--- config.mk ---
export PLATFORM = ihp-sg13g2
export DESIGN_NAME = led_pattern_ctrl
export DESIGN_NICKNAME = d
export VERILOG_FILES = /design/src/rtl/led_pattern_ctrl.sv
export SDC_FILE = /design/constraint.sdc
export NUM_CORES = 1
export LEC_CHECK = 0
export BUFFER_PORTS_ARGS = -buffer_cell sg13g2_buf_2
export CAP_MARGIN = 20
export CORE_MARGIN = 20
export CORE_UTILIZATION = 69
export DETAILED_ROUTE_END_ITERATION = 6
export PLACE_DENSITY = 0.95
export SLEW_MARGIN = 20
export SYNTH_ARGS = -nofsm -noshare
export SYNTH_HDL_FRONTEND = slang
export SYNTH_SLANG_ARGS = --single-unit
--- constraint.sdc ---
create_clock -name i_clk -period 5.45 [get_ports i_clk]
set_input_delay 0 -clock i_clk [delete_from_list [all_inputs] [get_ports i_clk]]
set_output_delay 0 -clock i_clk [all_outputs]
set_load 0.02 [all_outputs]
--- src/rtl/led_pattern_ctrl.sv ---
// Multi-channel LED pattern controller: a shared free-running divider drives per-channel
// off/on/blink/breathe patterns, edited through four debounced push-button levels.
module led_pattern_ctrl #(
  parameter int unsigned CH      = 4,
  parameter int unsigned DIV_W   = 29,
  parameter int unsigned SEL_RST = 23,
  localparam int unsigned CW     = (CH > 1) ? $clog2(CH) : 1
) (
  input  logic          i_clk,
  input  logic          i_rst,
  input  logic          i_btn_fast,
  input  logic          i_btn_slow,
  input  logic          i_btn_mode,
  input  logic          i_btn_ch,
  output logic [CH-1:0] o_led,
  output logic [CW-1:0] o_ch_sel,
  output logic [4:0]    o_cur_sel,
  output logic [1:0]    o_cur_mode
);

  typedef enum logic [1:0] {ModeOff, ModeOn, ModeBlink, ModeBreathe} mode_e;

  logic [DIV_W-1:0] r_div;
  logic [3:0]       r_prev;
  logic [4:0]       r_sel [CH];
  mode_e            r_mode [CH];
  logic [CW-1:0]    r_ch_sel;
  logic [CH-1:0]    r_led;

  logic [3:0]       w_btn;
  logic [3:0]       w_press;
  logic [31:0]      w_div_x;
  logic [CH-1:0]    w_led_next;
  logic             w_fast;
  logic             w_slow;

  // Button order in the vectors: {ch, mode, slow, fast}.
  assign w_btn   = {i_btn_ch, i_btn_mode, i_btn_slow, i_btn_fast};
  assign w_press = w_btn & ~r_prev;
  assign w_div_x = 32'(r_div);

  // Opposing speed presses in the same cycle cancel out.
  assign w_fast = w_press[0] & ~w_press[1];
  assign w_slow = w_press[1] & ~w_press[0];

  function automatic logic pattern_bit(input mode_e mode, input logic [4:0] sel,
                                       input logic [31:0] div);
    logic [4:0] e;
    logic [7:0] frac;
    logic [7:0] ramp;
    logic       res;
    e    = (sel < 5'd8) ? 5'd8 : sel;
    frac = 8'(div >> (e - 5'd8));
    // Triangle ramp: rising while div[e] is low, falling while it is high.
    ramp = div[e] ? ~frac : frac;
    unique case (mode)
      ModeOff:   res = 1'b0;
      ModeOn:    res = 1'b1;
      ModeBlink: res = div[sel];
      default:   res = (div[7:0] < ramp);
    endcase
    return res;
  endfunction

  always_comb begin
    w_led_next = '0;
    for (int i = 0; i < CH; i++) begin
      w_led_next[i] = pattern_bit(r_mode[i], r_sel[i], w_div_x);
    end
  end

  always_ff @(posedge i_clk or posedge i_rst) begin
    if (i_rst) begin
      r_div    <= '0;
      r_prev   <= '0;
      r_ch_sel <= '0;
      r_led    <= '0;
      for (int i = 0; i < CH; i++) begin
        r_sel[i]  <= 5'(SEL_RST);
        r_mode[i] <= ModeBlink;
      end
    end else begin
      r_div  <= r_div + DIV_W'(1);
      r_prev <= w_btn;
      r_led  <= w_led_next;
      // Edits target the channel selected before any channel press in this cycle.
      if (w_press[2]) begin
        r_mode[r_ch_sel] <= mode_e'(r_mode[r_ch_sel] + 2'd1);
      end
      if (w_fast && (r_sel[r_ch_sel] != 5'd0)) begin
        r_sel[r_ch_sel] <= r_sel[r_ch_sel] - 5'd1;
      end else if (w_slow && (r_sel[r_ch_sel] != 5'(DIV_W - 1))) begin
        r_sel[r_ch_sel] <= r_sel[r_ch_sel] + 5'd1;
      end
      if (w_press[3]) begin
        r_ch_sel <= (r_ch_sel == CW'(CH - 1)) ? '0 : r_ch_sel + CW'(1);
      end
    end
  end

  assign o_led      = r_led;
  assign o_ch_sel   = r_ch_sel;
  assign o_cur_sel  = r_sel[r_ch_sel];
  assign o_cur_mode = r_mode[r_ch_sel];

endmodule

After elaboration in Yosys (flattened, before gate mapping). Cells that the tools add are included.

Add/sub/neg operators: 9. Magnitude comparators: 18. Equality and inequality tests: 10. Shift-type cells: 4. Mux-type cells: 44. Bitwise logic cells: 11. Reduce and logical (&&, ||, !) cells: 9.

Operators with widths (count): $shr A29 B5 Y8 (4); $lt A5 B6 Y1 const B (8); $bmux W1 S5 (8); $bwmux W20 (2); $mux W20 (2); $mux W5 (7); $lt A8 B8 Y1 (4); $mux W8 (4); $not A8 Y8 (4); $add A29 B1 Y29 const B (1); $lt A5 B4 Y1 const B (4); $sub A5 B4 Y5 const B (4); $pmux W1 S3 (4); $bmux W5 S2 (1); $demux W5 S2 (1); $eq A2 B2 Y1 const B (5); $bwmux W8 (1); $eq A2 B1 Y1 const B (4); $logic_not A2 Y1 (4); $mux W1 (8); $mux W2 (4); $add A5 B1 Y5 const B (1); $ne A5 B5 Y1 const B (1); $reduce_bool A5 Y1 (1); other kinds (13) (18).

Register bits after elaboration: 67. Output and inout bits: 13.

Longest topological paths before layout. Gate-level depths: netlist of run 1.

Word-level depth: 8. Depth in mapped cells: 18. Mapped depth without buffers: 13.

Worst setup path after synthesis of run 1. No wires, ideal clock.

Path kind: register to register. Start: register r_div[3]. End: register r_div[26]. Library setup time: 0.125 ns. Data arrival time: 1.976 ns. Slack: 3.349 ns. Cell stages (with the launch flop): 17. Buffers on the path: 4. Clock period less this slack: 2.101 ns. Cell sequence: dfrbpq_1 buf_16 and4_1 buf_8 nand4_1 buf_4 nor3_2 and4_2 and2_2 nand2_2 nor4_2 and2_2 buf_8 inv_8 nor3_2 nand4_1 xnor2_1.

Longest elaborated chain between the ends: 1.

RTL lines: start: declaration (line 23) `logic [DIV_W-1:0] r_div;`; start signal: assignment (line 83) `r_div <= r_div + DIV_W'(1);`; $add A29 B1 Y29 (line 83).

Every way passes these cells. A chain may end at the register's enable or synchronous reset.

Worst setup path in the final report of run 1.
Start: register r_sel[14] (netlist bit). End: register r_led[1], in the netlist o_led[1].

Longest elaborated chain between the ends: 8. Elaborated cells between the ends (all ways): 12. Classes of those cells: 1 x add/sub; 2 x order compare; 1 x shift; 7 x mux; 1 x bitwise.

RTL lines: start: declaration (line 25) `logic [4:0] r_sel [CH];`; start signal: indexed assignment (line 79) `r_sel[i] <= 5'(SEL_RST);`; start signal: indexed assignment (line 91) `r_sel[r_ch_sel] <= r_sel[r_ch_sel] - 5'd1;`; start signal: indexed assignment (line 93) `r_sel[r_ch_sel] <= r_sel[r_ch_sel] + 5'd1;`; $lt A5 B4 Y1 (line 52) `e = (sel < 5'd8) ? 5'd8 : sel;`; $mux W5 (line 52); $sub A5 B4 Y5 (line 53) `frac = 8'(div >> (e - 5'd8));`; $shr A29 B5 Y8 (line 53); $not A8 Y8 (line 55) `ramp = div[e] ? ~frac : frac;`; $mux W8 (line 55); $lt A8 B8 Y1 (line 60) `default: res = (div[7:0] < ramp);`; $pmux W1 S3 * (line 56) `unique case (mode)`; named net w_led_next[1] (line 33) `logic [CH-1:0] w_led_next;`; end signal: assignment (line 85) `r_led <= w_led_next;`; end: declaration (line 28) `logic [CH-1:0] r_led;`.

The timed path passes the listed nets; every way through them passes the cells marked *. The select of a mux whose other input is x is not followed.

==> impl_metrics.tcl, run 1 <==
set metrics [dict create \
    status "complete, but fails checks" \
    violations "max-fanout violations" \
    die_width_um 209 \
    drc 0 \
    rrSetupSlack_ns 1.99 \
    r2r_end "o_led[1]" \
    cts_sinks 67 \
    start_util_pct 71.7 \
    synth-seq-area-share_pct 16.7 \
    hold_slack_ns 0.0700 \
    syn-cell-area_mm2 0.0196 \
    fmax_mhz 289 \
    period_share_pct 63.5 \
    synthXorXnorAreaFrac_pct 4.95 \
    antenna_cells 0 \
    std_cell_rows 43 \
    die_y_um 209 \
    drt-initial-drc-count 1891 \
    clk_latency_ns 0.30 \
    switching_share_pct 45.4 \
    synthCells 1427 \
    taps 0 \
    synth_seq_cells 67 \
    worst_slack_ns 1.99 \
    synth_top_cell_by_area "dfrbpq_1" \
    vias_per_cell 8.87 \
    grt_max_degree 17 \
    grt_pass1_vias 11700 \
    clockBufferDepth 2 \
    path_max_fanout 8 \
    muxShareOfSynthArea_pct 23.8 \
    synth_comb_area_leader "multiplexers" \
    worst_pin_slew_ns 0.722 \
    drv_cap 0 \
    fin_skew_ns 0.00767 \
    io_pins 19 \
    yosys-top-cells-count "140 x o21ai_1, 130 x nor2_1, 99 x nand2_1" \
    final_max_slew_viol_count 0 \
    synth_compound_area_share_pct 18.1 \
    dr.pass1.iters 5 \
    setup_viol 0 \
    htreeDepth 4 \
    ant_nets 0 \
    path_cells "nor2b_1 -> nor2_1 -> buf_1 -> buf_1 -> buf_1 -> mux4_1 -> mux4_1 -> nor2_1 -> a21oi_1 -> a21oi_1 -> a21oi_1 -> a21o_1 -> a21oi_1 -> nor4_1 -> a21oi_1" \
    setup-tns-final_ns 0 \
    area_delta_synth_final_pct 0.526 \
    routabilityCongestion 0.583 \
    clkPwrFrac_pct 11.2 \
    synth.avg_cell_area_um2 13.8 \
    cts_root_buf "buf_8" \
    worstSetupStartpoint "r_sel[14]" \
    slew_headroom_pct 71.2 \
    grt_remaining_overflow 0 \
    pwr-share-comb_pct 71.9 \
    min_path_type "input port to async pin" \
    cts_resized 0 \
    synth_ff_type "dfrbpq_1" \
    power.internal_w 0.00319 \
    fill_cells 1134 \
    antenna_found_initial 0 \
    synth.distinct_cells 41 \
    cts_tree "built" \
    worstSetupPathType "flip-flop to flip-flop" \
    syn_nets 1433 \
    grt_first_pass_wirelength_um 86500 \
    p_sw_w 0.00265 \
    rr_worst_depth 15 \
    vdd_drop_max_v 0.00853 \
    r2r-start "r_sel[14]" \
    post-route-util_pct 72.1 \
    design.core.area_mm2 0.0274 \
    power_density_mw_per_mm2 296 \
    synth-simple-area-share_pct 22.5 \
    drv_fanout 1 \
    via_count 13000 \
    grt_setup_unrepaired "false" \
    synth_warnings 1 \
    stdcell_count 1463 \
    period_minus_slack_ns 3.46 \
    place_ws_ns 2.29 \
    synth.most_common_cell "o21ai_1" \
    startpoint_type "flip-flop" \
    finalNetCount 1458 \
    cp.arrival_ns 3.64 \
    dp_cells 1429 \
    dp_hpwl_um 41200 \
    final-hold-violation-count 0 \
    numCtsBuffers 17 \
    critical-path-max-stage-delay_ns 0.48 \
    endpoint_kind "flip-flop" \
    clkTransAtPathRegs_ns 0.03 \
    grtUsageTotal_pct 17.6 \
    synth.top_cell.area_share_pct 16.7 \
    crit_top_cell "a21oi_1" \
    io_buffers 18 \
    layout-drive-gt1-share_pct 4.03 \
    dieArea_mm2 0.0436 \
    yosys-top-cells-area "dfrbpq_1 17%, mux4_1 16%, mux2_1 7.7%" \
    routed_wl_um 58200 \
    p_leak_nw 624 \
    slowest_stage "nor2_1" \
    post_drt_wl_per_cell_um 39.8 \
    worst_ep_required_time_ns 5.62 \
    sequentialPowerShare_pct 16.9 \
]
[routing by layer]
layer / GRT usage (%) / wire, um
Metal2: 41.4 / 21600
Metal4: 6.96 / 13200
Metal5: 0.457 / 1200
Metal3: 24.4 / 22200
[kinds of logic after synthesis]
logic type,after synthesis
flops,67
xor+xnor,67
mux,166
buf+inv,274
compound gates,346
simple gates,507
[power by group through the flow]
stage	Combinational, W	Clock [W]	Sequential [W]
finish	0.00419	0.000655	0.000986
global route	0.00438	0.000673	0.000994
CTS	0.00401	0.000650	0.000977
detailed placement	0.00392	0	0.000973
global placement	0.00376	0	0.000966
floorplan	0.00352	0	0.000886
[per-stage QoR]
stage          power [W]  cell area, um^2
2_1_floorplan    0.00441            19600
3_3_place_gp     0.00472            18900
3_5_place_dp     0.00489            18900
4_1_cts          0.00564            19700
5_1_grt          0.00605            19700
6_report         0.00584            19700
[worst max-delay path by stage]
stage,endpoint,cells past startpoint,slack [ns]
floorplan,r_div[26],16,3.35
global route,o_led[1],15,1.89
global placement,o_led[1],15,2.49
CTS,o_led[1],15,2.18
detailed placement,o_led[1],15,2.29
finish,o_led[1],15,1.99
[placed cells by master, fill, tap and decap left out, drive strengths merged]
| master | synthesis | layout |
|---|---|---|
| a221oi | 47 | 47 |
| a21o | 20 | 20 |
| dlygate4sd3 | 0 | 4 |
| and4 | 5 | 5 |
| nand2 | 101 | 101 |
| nand3b | 7 | 7 |
| nor3 | 56 | 56 |
| mux2 | 83 | 83 |
| o21ai | 140 | 140 |
| nor2 | 132 | 132 |
| a22oi | 43 | 43 |
| nand4 | 9 | 9 |
| and3 | 5 | 5 |
| inv | 53 | 66 |
| buf | 221 | 240 |
| or4 | 3 | 3 |
| dfrbpq | 67 | 67 |
| or3 | 10 | 10 |
| and2 | 16 | 16 |
| mux4 | 83 | 83 |
| nand3 | 37 | 37 |
| a21oi | 96 | 96 |
| nand2b | 54 | 54 |
| xor2 | 17 | 17 |
| or2 | 26 | 26 |
| xnor2 | 50 | 50 |
| nor4 | 21 | 21 |
| nor2b | 25 | 25 |
[final cells by class]
type / instances / area [um^2] / area share [%]
Clock buffer: 17 / 749 / 3.79
Clock inverter: 13 / 70.8 / 0.358
Inverter: 53 / 318 / 1.61
Multi-Input combinational cell: 1086 / 13600 / 68.9
Sequential cell: 67 / 3280 / 16.6
Timing Repair Buffer: 227 / 1720 / 8.69
[state kept, by name, summed over array words and instances, names as in the netlist]
name      cells
r_prev        4
o_led         4
r_mode        8
r_sel        20
o_ch_sel      2
r_div        29
[timing repair]
action	4_1_cts	5_1_grt
hold buffers	4	0
setup endpoints to repair	0	0
hold endpoints to repair	6	0
setup buffers	0	0
[critical path: cells and delay by family (launching register included)]
family	cells	cell delay [ns]
AO/OA/AOI/OAI	6	0.70
buffers and inverters	3	1.08
multiplexers	2	0.44
AND/OR/NAND/NOR	4	0.87
flip-flops	1	0.23
No activity file was read; power rests on OpenSTA's default activity.
==> inputs of run 2 (changes only) <==
ABC_AREA = 1   (was unset)
CORE_UTILIZATION = 66   (was 69)
PLACE_DENSITY = 0.93   (was 0.95)
clock period = 3.4 ns   (was 5.45 ns; I/O delays follow)
==> impl_metrics.tcl, run 2 <==
set metrics [dict create \
    cp-endpoint "r_div[28]" \
    setup-tns-final_ns 0 \
    routabilityCongestion 0.557 \
    taps 0 \
    ant_nets 0 \
    period_share_pct 92.3 \
    crit_buf_inv 0 \
    muxShareOfSynthArea_pct 1.31 \
    synthXorXnorAreaFrac_pct 5.43 \
    synth_warnings 1 \
    fmax_mhz 319 \
    final-hold-violation-count 0 \
    grtUsageTotal_pct 15.7 \
    p_sw_w 0.00429 \
    drv_fanout 1 \
    worstSetupPathType "flip-flop to flip-flop" \
    die_y_um 192 \
    htreeDepth 4 \
    p_leak_nw 480 \
    synth-simple-area-share_pct 34.9 \
    synth_top_cell_by_area "dfrbpq_1" \
    dr.pass1.iters 5 \
    synth.top_cell.area_share_pct 21.5 \
    rr_worst_depth 13 \
    grt_pass1_vias 10200 \
    synth_ff_type "dfrbpq_1" \
    largest_reg_flops 29 \
    top_register "r_div" \
    cts_resized 0 \
    power.internal_w 0.00387 \
    place_ws_ns 0.489 \
    yosys-top-cells-count "394 x nand2_1, 263 x o21ai_1, 133 x a21oi_1" \
    dr_wl_metal3_um 18400 \
    cp.arrival_ns 3.33 \
    endpoint_kind "flip-flop" \
    std_cell_rows 39 \
    path_max_fanout 7 \
    crit_top_cell "nor3_2" \
    drt-initial-drc-count 1322 \
    final_cell_mix "394 x nand2_1, 263 x o21ai_1, 143 x buf_1" \
    numCtsBuffers 17 \
    clk_latency_ns 0.30 \
    violations "max-fanout violations" \
    critical_path_depth 13 \
    drv_cap 0 \
    start_util_pct 68.2 \
    power_density_mw_per_mm2 497 \
    reg_top3 "r_div (29), r_sel (20), r_mode (8)" \
    clkPwrFrac_pct 13.0 \
    multi_input_area_mm2 0.0105 \
    synth.most_common_cell "nand2_1" \
    wl_metal4_um 7390 \
    synth.avg_cell_area_um2 10.3 \
    grt_setup_unrepaired "false" \
    finalNetCount 1543 \
    slowest_stage "nand4_1" \
    grt_remaining_overflow 0 \
    period_minus_slack_ns 3.14 \
    clockBufferDepth 2 \
    cts_root_buf "buf_8" \
    antenna_cells 0 \
    syn_nets 1481 \
    io_buffers 18 \
    grt_max_degree 17 \
    cts_tree "built" \
    yosys-top-cells-area "dfrbpq_1 22%, nand2_1 19%, o21ai_1 16%" \
    synth.distinct_cells 26 \
    synth_seq_cells 67 \
    syn-cell-area_mm2 0.0153 \
    wl_metal2_um 17400 \
    io_pins 19 \
    drc 0 \
    worst_pin_slew_ns 0.327 \
    final_common_cell "nand2_1" \
    worst_slack_ns 0.261 \
    grt_first_pass_wirelength_um 67000 \
    synth-seq-area-share_pct 21.5 \
    path_cells "nand3_1 -> nor3_2 -> nand4_1 -> nor3_2 -> nand4_1 -> nor3_2 -> nand4_1 -> nor3_2 -> nand4_1 -> nor3_2 -> nand3_1 -> nand2_1 -> nand2_1" \
    dp_hpwl_um 31700 \
    fill_cells 1042 \
    setup_viol 0 \
    critical-path-max-stage-delay_ns 0.31 \
    startpoint_type "flip-flop" \
    antenna_found_initial 0 \
    crit_family "simple AND/OR/NAND/NOR gates" \
    dieArea_mm2 0.0369 \
    clkTransAtPathRegs_ns 0.03 \
    synth_comb_area_leader "simple AND/OR/NAND/NOR gates" \
    slew_headroom_pct 86.9 \
    design.core.area_mm2 0.0224 \
    layout-drive-gt1-share_pct 2.58 \
    pwr-share-comb_pct 68.5 \
    area_delta_synth_final_pct 7.53 \
    vdd_drop_max_v 0.0142 \
    vias_per_cell 7.37 \
    rrSetupSlack_ns 0.26 \
    r2r-start "r_div[0]" \
    min_path_type "input port to async pin" \
    r2r_end "r_div[28]" \
    switching_share_pct 52.6 \
    via_count 11400 \
    fin_skew_ns 0.00703 \
    worstSetupStartpoint "r_div[0]" \
    cts_sinks 67 \
    synth_compound_area_share_pct 27.0 \
    sequentialPowerShare_pct 18.5 \
    seq_area_mm2 0.00328 \
    synthCells 1475 \
    status "complete, but fails checks" \
    die_width_um 192 \
    post_drt_wl_per_cell_um 28.2 \
    final_max_slew_viol_count 0 \
    routed_wl_um 43600 \
    worst_ep_required_time_ns 3.59 \
]
[run 2: cells by family (layout without fill, tap and decap cells)]
family / count (synthesis) / in the layout
simple gates: 673 / 673
xor+xnor: 57 / 57
mux: 11 / 11
flops: 67 / 67
compound gates: 440 / 440
buf+inv: 227 / 300
[run 2: power by group through the flow]
stage / Combinational, W / Clock (W) / Sequential [W]
6_report: 0.00558 / 0.00106 / 0.00151
5_1_grt: 0.00601 / 0.00110 / 0.00151
4_1_cts: 0.00533 / 0.00106 / 0.00149
3_5_place_dp: 0.00515 / 0 / 0.00149
3_3_place_gp: 0.00499 / 0 / 0.00148
2_1_floorplan: 0.00395 / 0 / 0.00141
[run 2: layer usage]
layer	part of all wire [%]	vias up	global-route usage (%)
Metal2	40	5054	38.0
Metal4	17	78	3.37
Metal3	42	1197	23.4
Metal5	1.1	-	0.201
Metal1	-	5087	-
[run 2: worst reg2reg max path, stage delays in order (launching register included)]
cell and delay (ns):
dfrbpq_1 0.27, nand3_1 0.25, nor3_2 0.19, nand4_1 0.30
nor3_2 0.22, nand4_1 0.30, nor3_2 0.20, nand4_1 0.30
nor3_2 0.23, nand4_1 0.31, nor3_2 0.25, nand3_1 0.13
nand2_1 0.05, nand2_1 0.04
[run 2: what timing repair did]
item	4_1_cts	5_1_grt
hold buffers	4	0
hold endpoints to repair	6	0
setup buffers	0	0
[run 2: cell type report]
cell class | count | share of cell area (%)
clock buffers | 17 | 4.57
clock inverters | 13 | 0.432
inverters | 105 | 3.49
multi-input cells | 1181 | 63.8
flip-flops and latches | 67 | 20.0
repair buffers | 165 | 7.72
[run 2: how the worst min path moves through the flow]
stage               start        end  slack [ns]  depth (start not counted)
2_1_floorplan  i_btn_fast  r_prev[0]        0.03                          0
3_3_place_gp     i_btn_ch  r_prev[3]         0.1                          1
3_5_place_dp   i_btn_fast  r_prev[0]         0.1                          1
4_1_cts             i_rst  r_mode[1]        0.08                          2
5_1_grt             i_rst  r_mode[1]        0.10                          2
6_report            i_rst  r_mode[1]        0.10                          2
[run 2: per-stage QoR]
step	hold WS, ns	power, W	instance area (um^2)	utilization (%)	cells
after global placement	0.0975	0.00648	15500	69.4	1514
after floorplan	0.0322	0.00536	15300	-	1475
after detailed placement	0.0989	0.00664	15500	69.4	1514
final	0.105	0.00815	16400	73.3	1548
after global routing	0.101	0.00863	16400	73.3	1548
after CTS	0.0814	0.00788	16400	73.3	1548
==> inputs of run 3 (changes only) <==
GPL_TIMING_DRIVEN = 0   (was unset)
==> impl_metrics.tcl, run 3 (synthesis gave the netlist of run 2 again) <==
set metrics [dict create \
    drv_fanout 1 \
    dieArea_mm2 0.0369 \
    routed_wl_um 48800 \
    crit_family "buffers and inverters" \
    hold_slack_ns 0.127 \
    endpoint_kind "flip-flop" \
    critical-path-max-stage-delay_ns 0.22 \
    clkTransAtPathRegs_ns 0.03 \
    antenna_found_initial 0 \
    finalNetCount 1648 \
    area_delta_synth_final_pct 13.0 \
    via_count 12200 \
    grt_setup_unrepaired "false" \
    final_common_cell "nand2_1" \
    io_buffers 18 \
    numCtsBuffers 17 \
    design.core.area_mm2 0.0224 \
    die_y_um 192 \
    cp.arrival_ns 3.33 \
    period_share_pct 92.4 \
    fin_skew_ns 0.0161 \
    grtUsageTotal_pct 17.6 \
    taps 0 \
    dr.pass1.iters 7 \
    power_density_mw_per_mm2 481 \
    drc 0 \
    clockBufferDepth 2 \
    setup-tns-final_ns 0 \
    grt_pass1_vias 10800 \
    status "complete, but fails checks" \
    crit_top_cell "nand2_1" \
    grt_remaining_overflow 0 \
    slew_headroom_pct 83.4 \
    grt_max_degree 17 \
    final_cell_mix "394 x nand2_1, 263 x o21ai_1, 239 x buf_1" \
    cts_sinks 67 \
    grt_first_pass_wirelength_um 73600 \
    startpoint_type "flip-flop" \
    post_drt_wl_per_cell_um 29.5 \
    min_path_type "input port to async pin" \
    dp_hpwl_um 35700 \
    std_cell_rows 39 \
    violations "max-fanout violations" \
    setup_viol 0 \
    cts_root_buf "buf_8" \
    layout-drive-gt1-share_pct 2.96 \
    htreeDepth 4 \
    path_max_fanout 8 \
    antenna_cells 0 \
    clk_latency_ns 0.31 \
    reg_top3 "r_div (29), r_sel (20), r_mode (8)" \
    cts_resized 0 \
    routabilityCongestion 0.558 \
    die_width_um 192 \
    largest_reg_flops 29 \
    drt-initial-drc-count 1606 \
    final_max_slew_viol_count 0 \
    crit_buf_inv 9 \
    final-hold-violation-count 0 \
    vias_per_cell 7.41 \
    start_util_pct 68.2 \
    vdd_drop_max_v 0.0155 \
    top_register "r_div" \
    period_minus_slack_ns 3.14 \
    fmax_mhz 318 \
    slowest_stage "nand2_1" \
    cts_tree "built" \
    p_leak_nw 442 \
    worst_pin_slew_ns 0.417 \
    worstSetupPathType "flip-flop to flip-flop" \
    ant_nets 0 \
    drv_cap 0 \
    worst_ep_required_time_ns 3.59 \
    io_pins 19 \
]
-- run 3: power breakdown --
| group | total [W] | internal, W | switching (W) |
|---|---|---|---|
| clock network | 0.00105 | 0.000716 | 0.000330 |
| registers | 0.00142 | 0.00134 | 0.0000823 |
| logic | 0.00582 | 0.00193 | 0.00389 |
| total | 0.00829 | 0.00398 | 0.00430 |
-- run 3: area by class of cell --
| class | count | area [um^2] |
|---|---|---|
| clock buffers | 17 | 749 |
| plain buffers | 122 | 938 |
| multi-input cells | 1181 | 10500 |
| inverters | 105 | 572 |
| flip-flops and latches | 67 | 3280 |
| fillers | 976 | 5130 |
| repair buffers | 148 | 1160 |
| clock inverters | 13 | 70.8 |
-- run 3: metal layers --
metal / wire [um] / GRT usage, % / vias to the layer above
Metal3: 19600 / 25.5 / 1465
Metal4: 10200 / 5.98 / 142
Metal5: 1390 / 0.977 / -
Metal1: - / - / 5310
Metal2: 17600 / 40.1 / 5325
-- run 3: tightest hold or removal path, delay by kind of cell --
family	cells	cell delay, ns
buffers and inverters	3	0.29
-- run 3: what timing repair did --
| action | CTS | global route |
|---|---|---|
| setup buffers | 2 | 9 |
| hold buffers | 4 | 0 |
| pin swaps | 1 | 2 |
| endpoints found under the setup margin | 3 | 5 |
| endpoints found under the hold margin | 5 | 0 |
-- run 3: metrics by stage --
step                worst slack [ns]  util, %  instance area [um^2]  total power (W)  std cells
global placement               0.420     68.9                 15400          0.00640       1493
global route                  0.0551     77.0                 17200          0.00879       1653
detailed placement            0.0177     72.7                 16200          0.00687       1608
floorplan                       1.01        -                 15300          0.00536       1475
CTS                            0.133     76.7                 17200          0.00799       1644
finish                         0.259     77.0                 17200          0.00829       1653
-- run 3: final timing paths --
path / from / end / slack, ns / depth (start not counted)
max: r_sel[3] / o_led[3] / 0.26 / 25
max reg2reg: r_sel[3] / o_led[3] / 0.26 / 25
min in group i_clk: i_btn_fast / r_prev[0] / 0.17 / 2
min reg2reg: r_div[3] / r_div[3] / 0.30 / 1
max in group asynchronous: i_rst / r_div[14] / 2.65 / 5
min: i_rst / r_sel[16] / 0.13 / 3
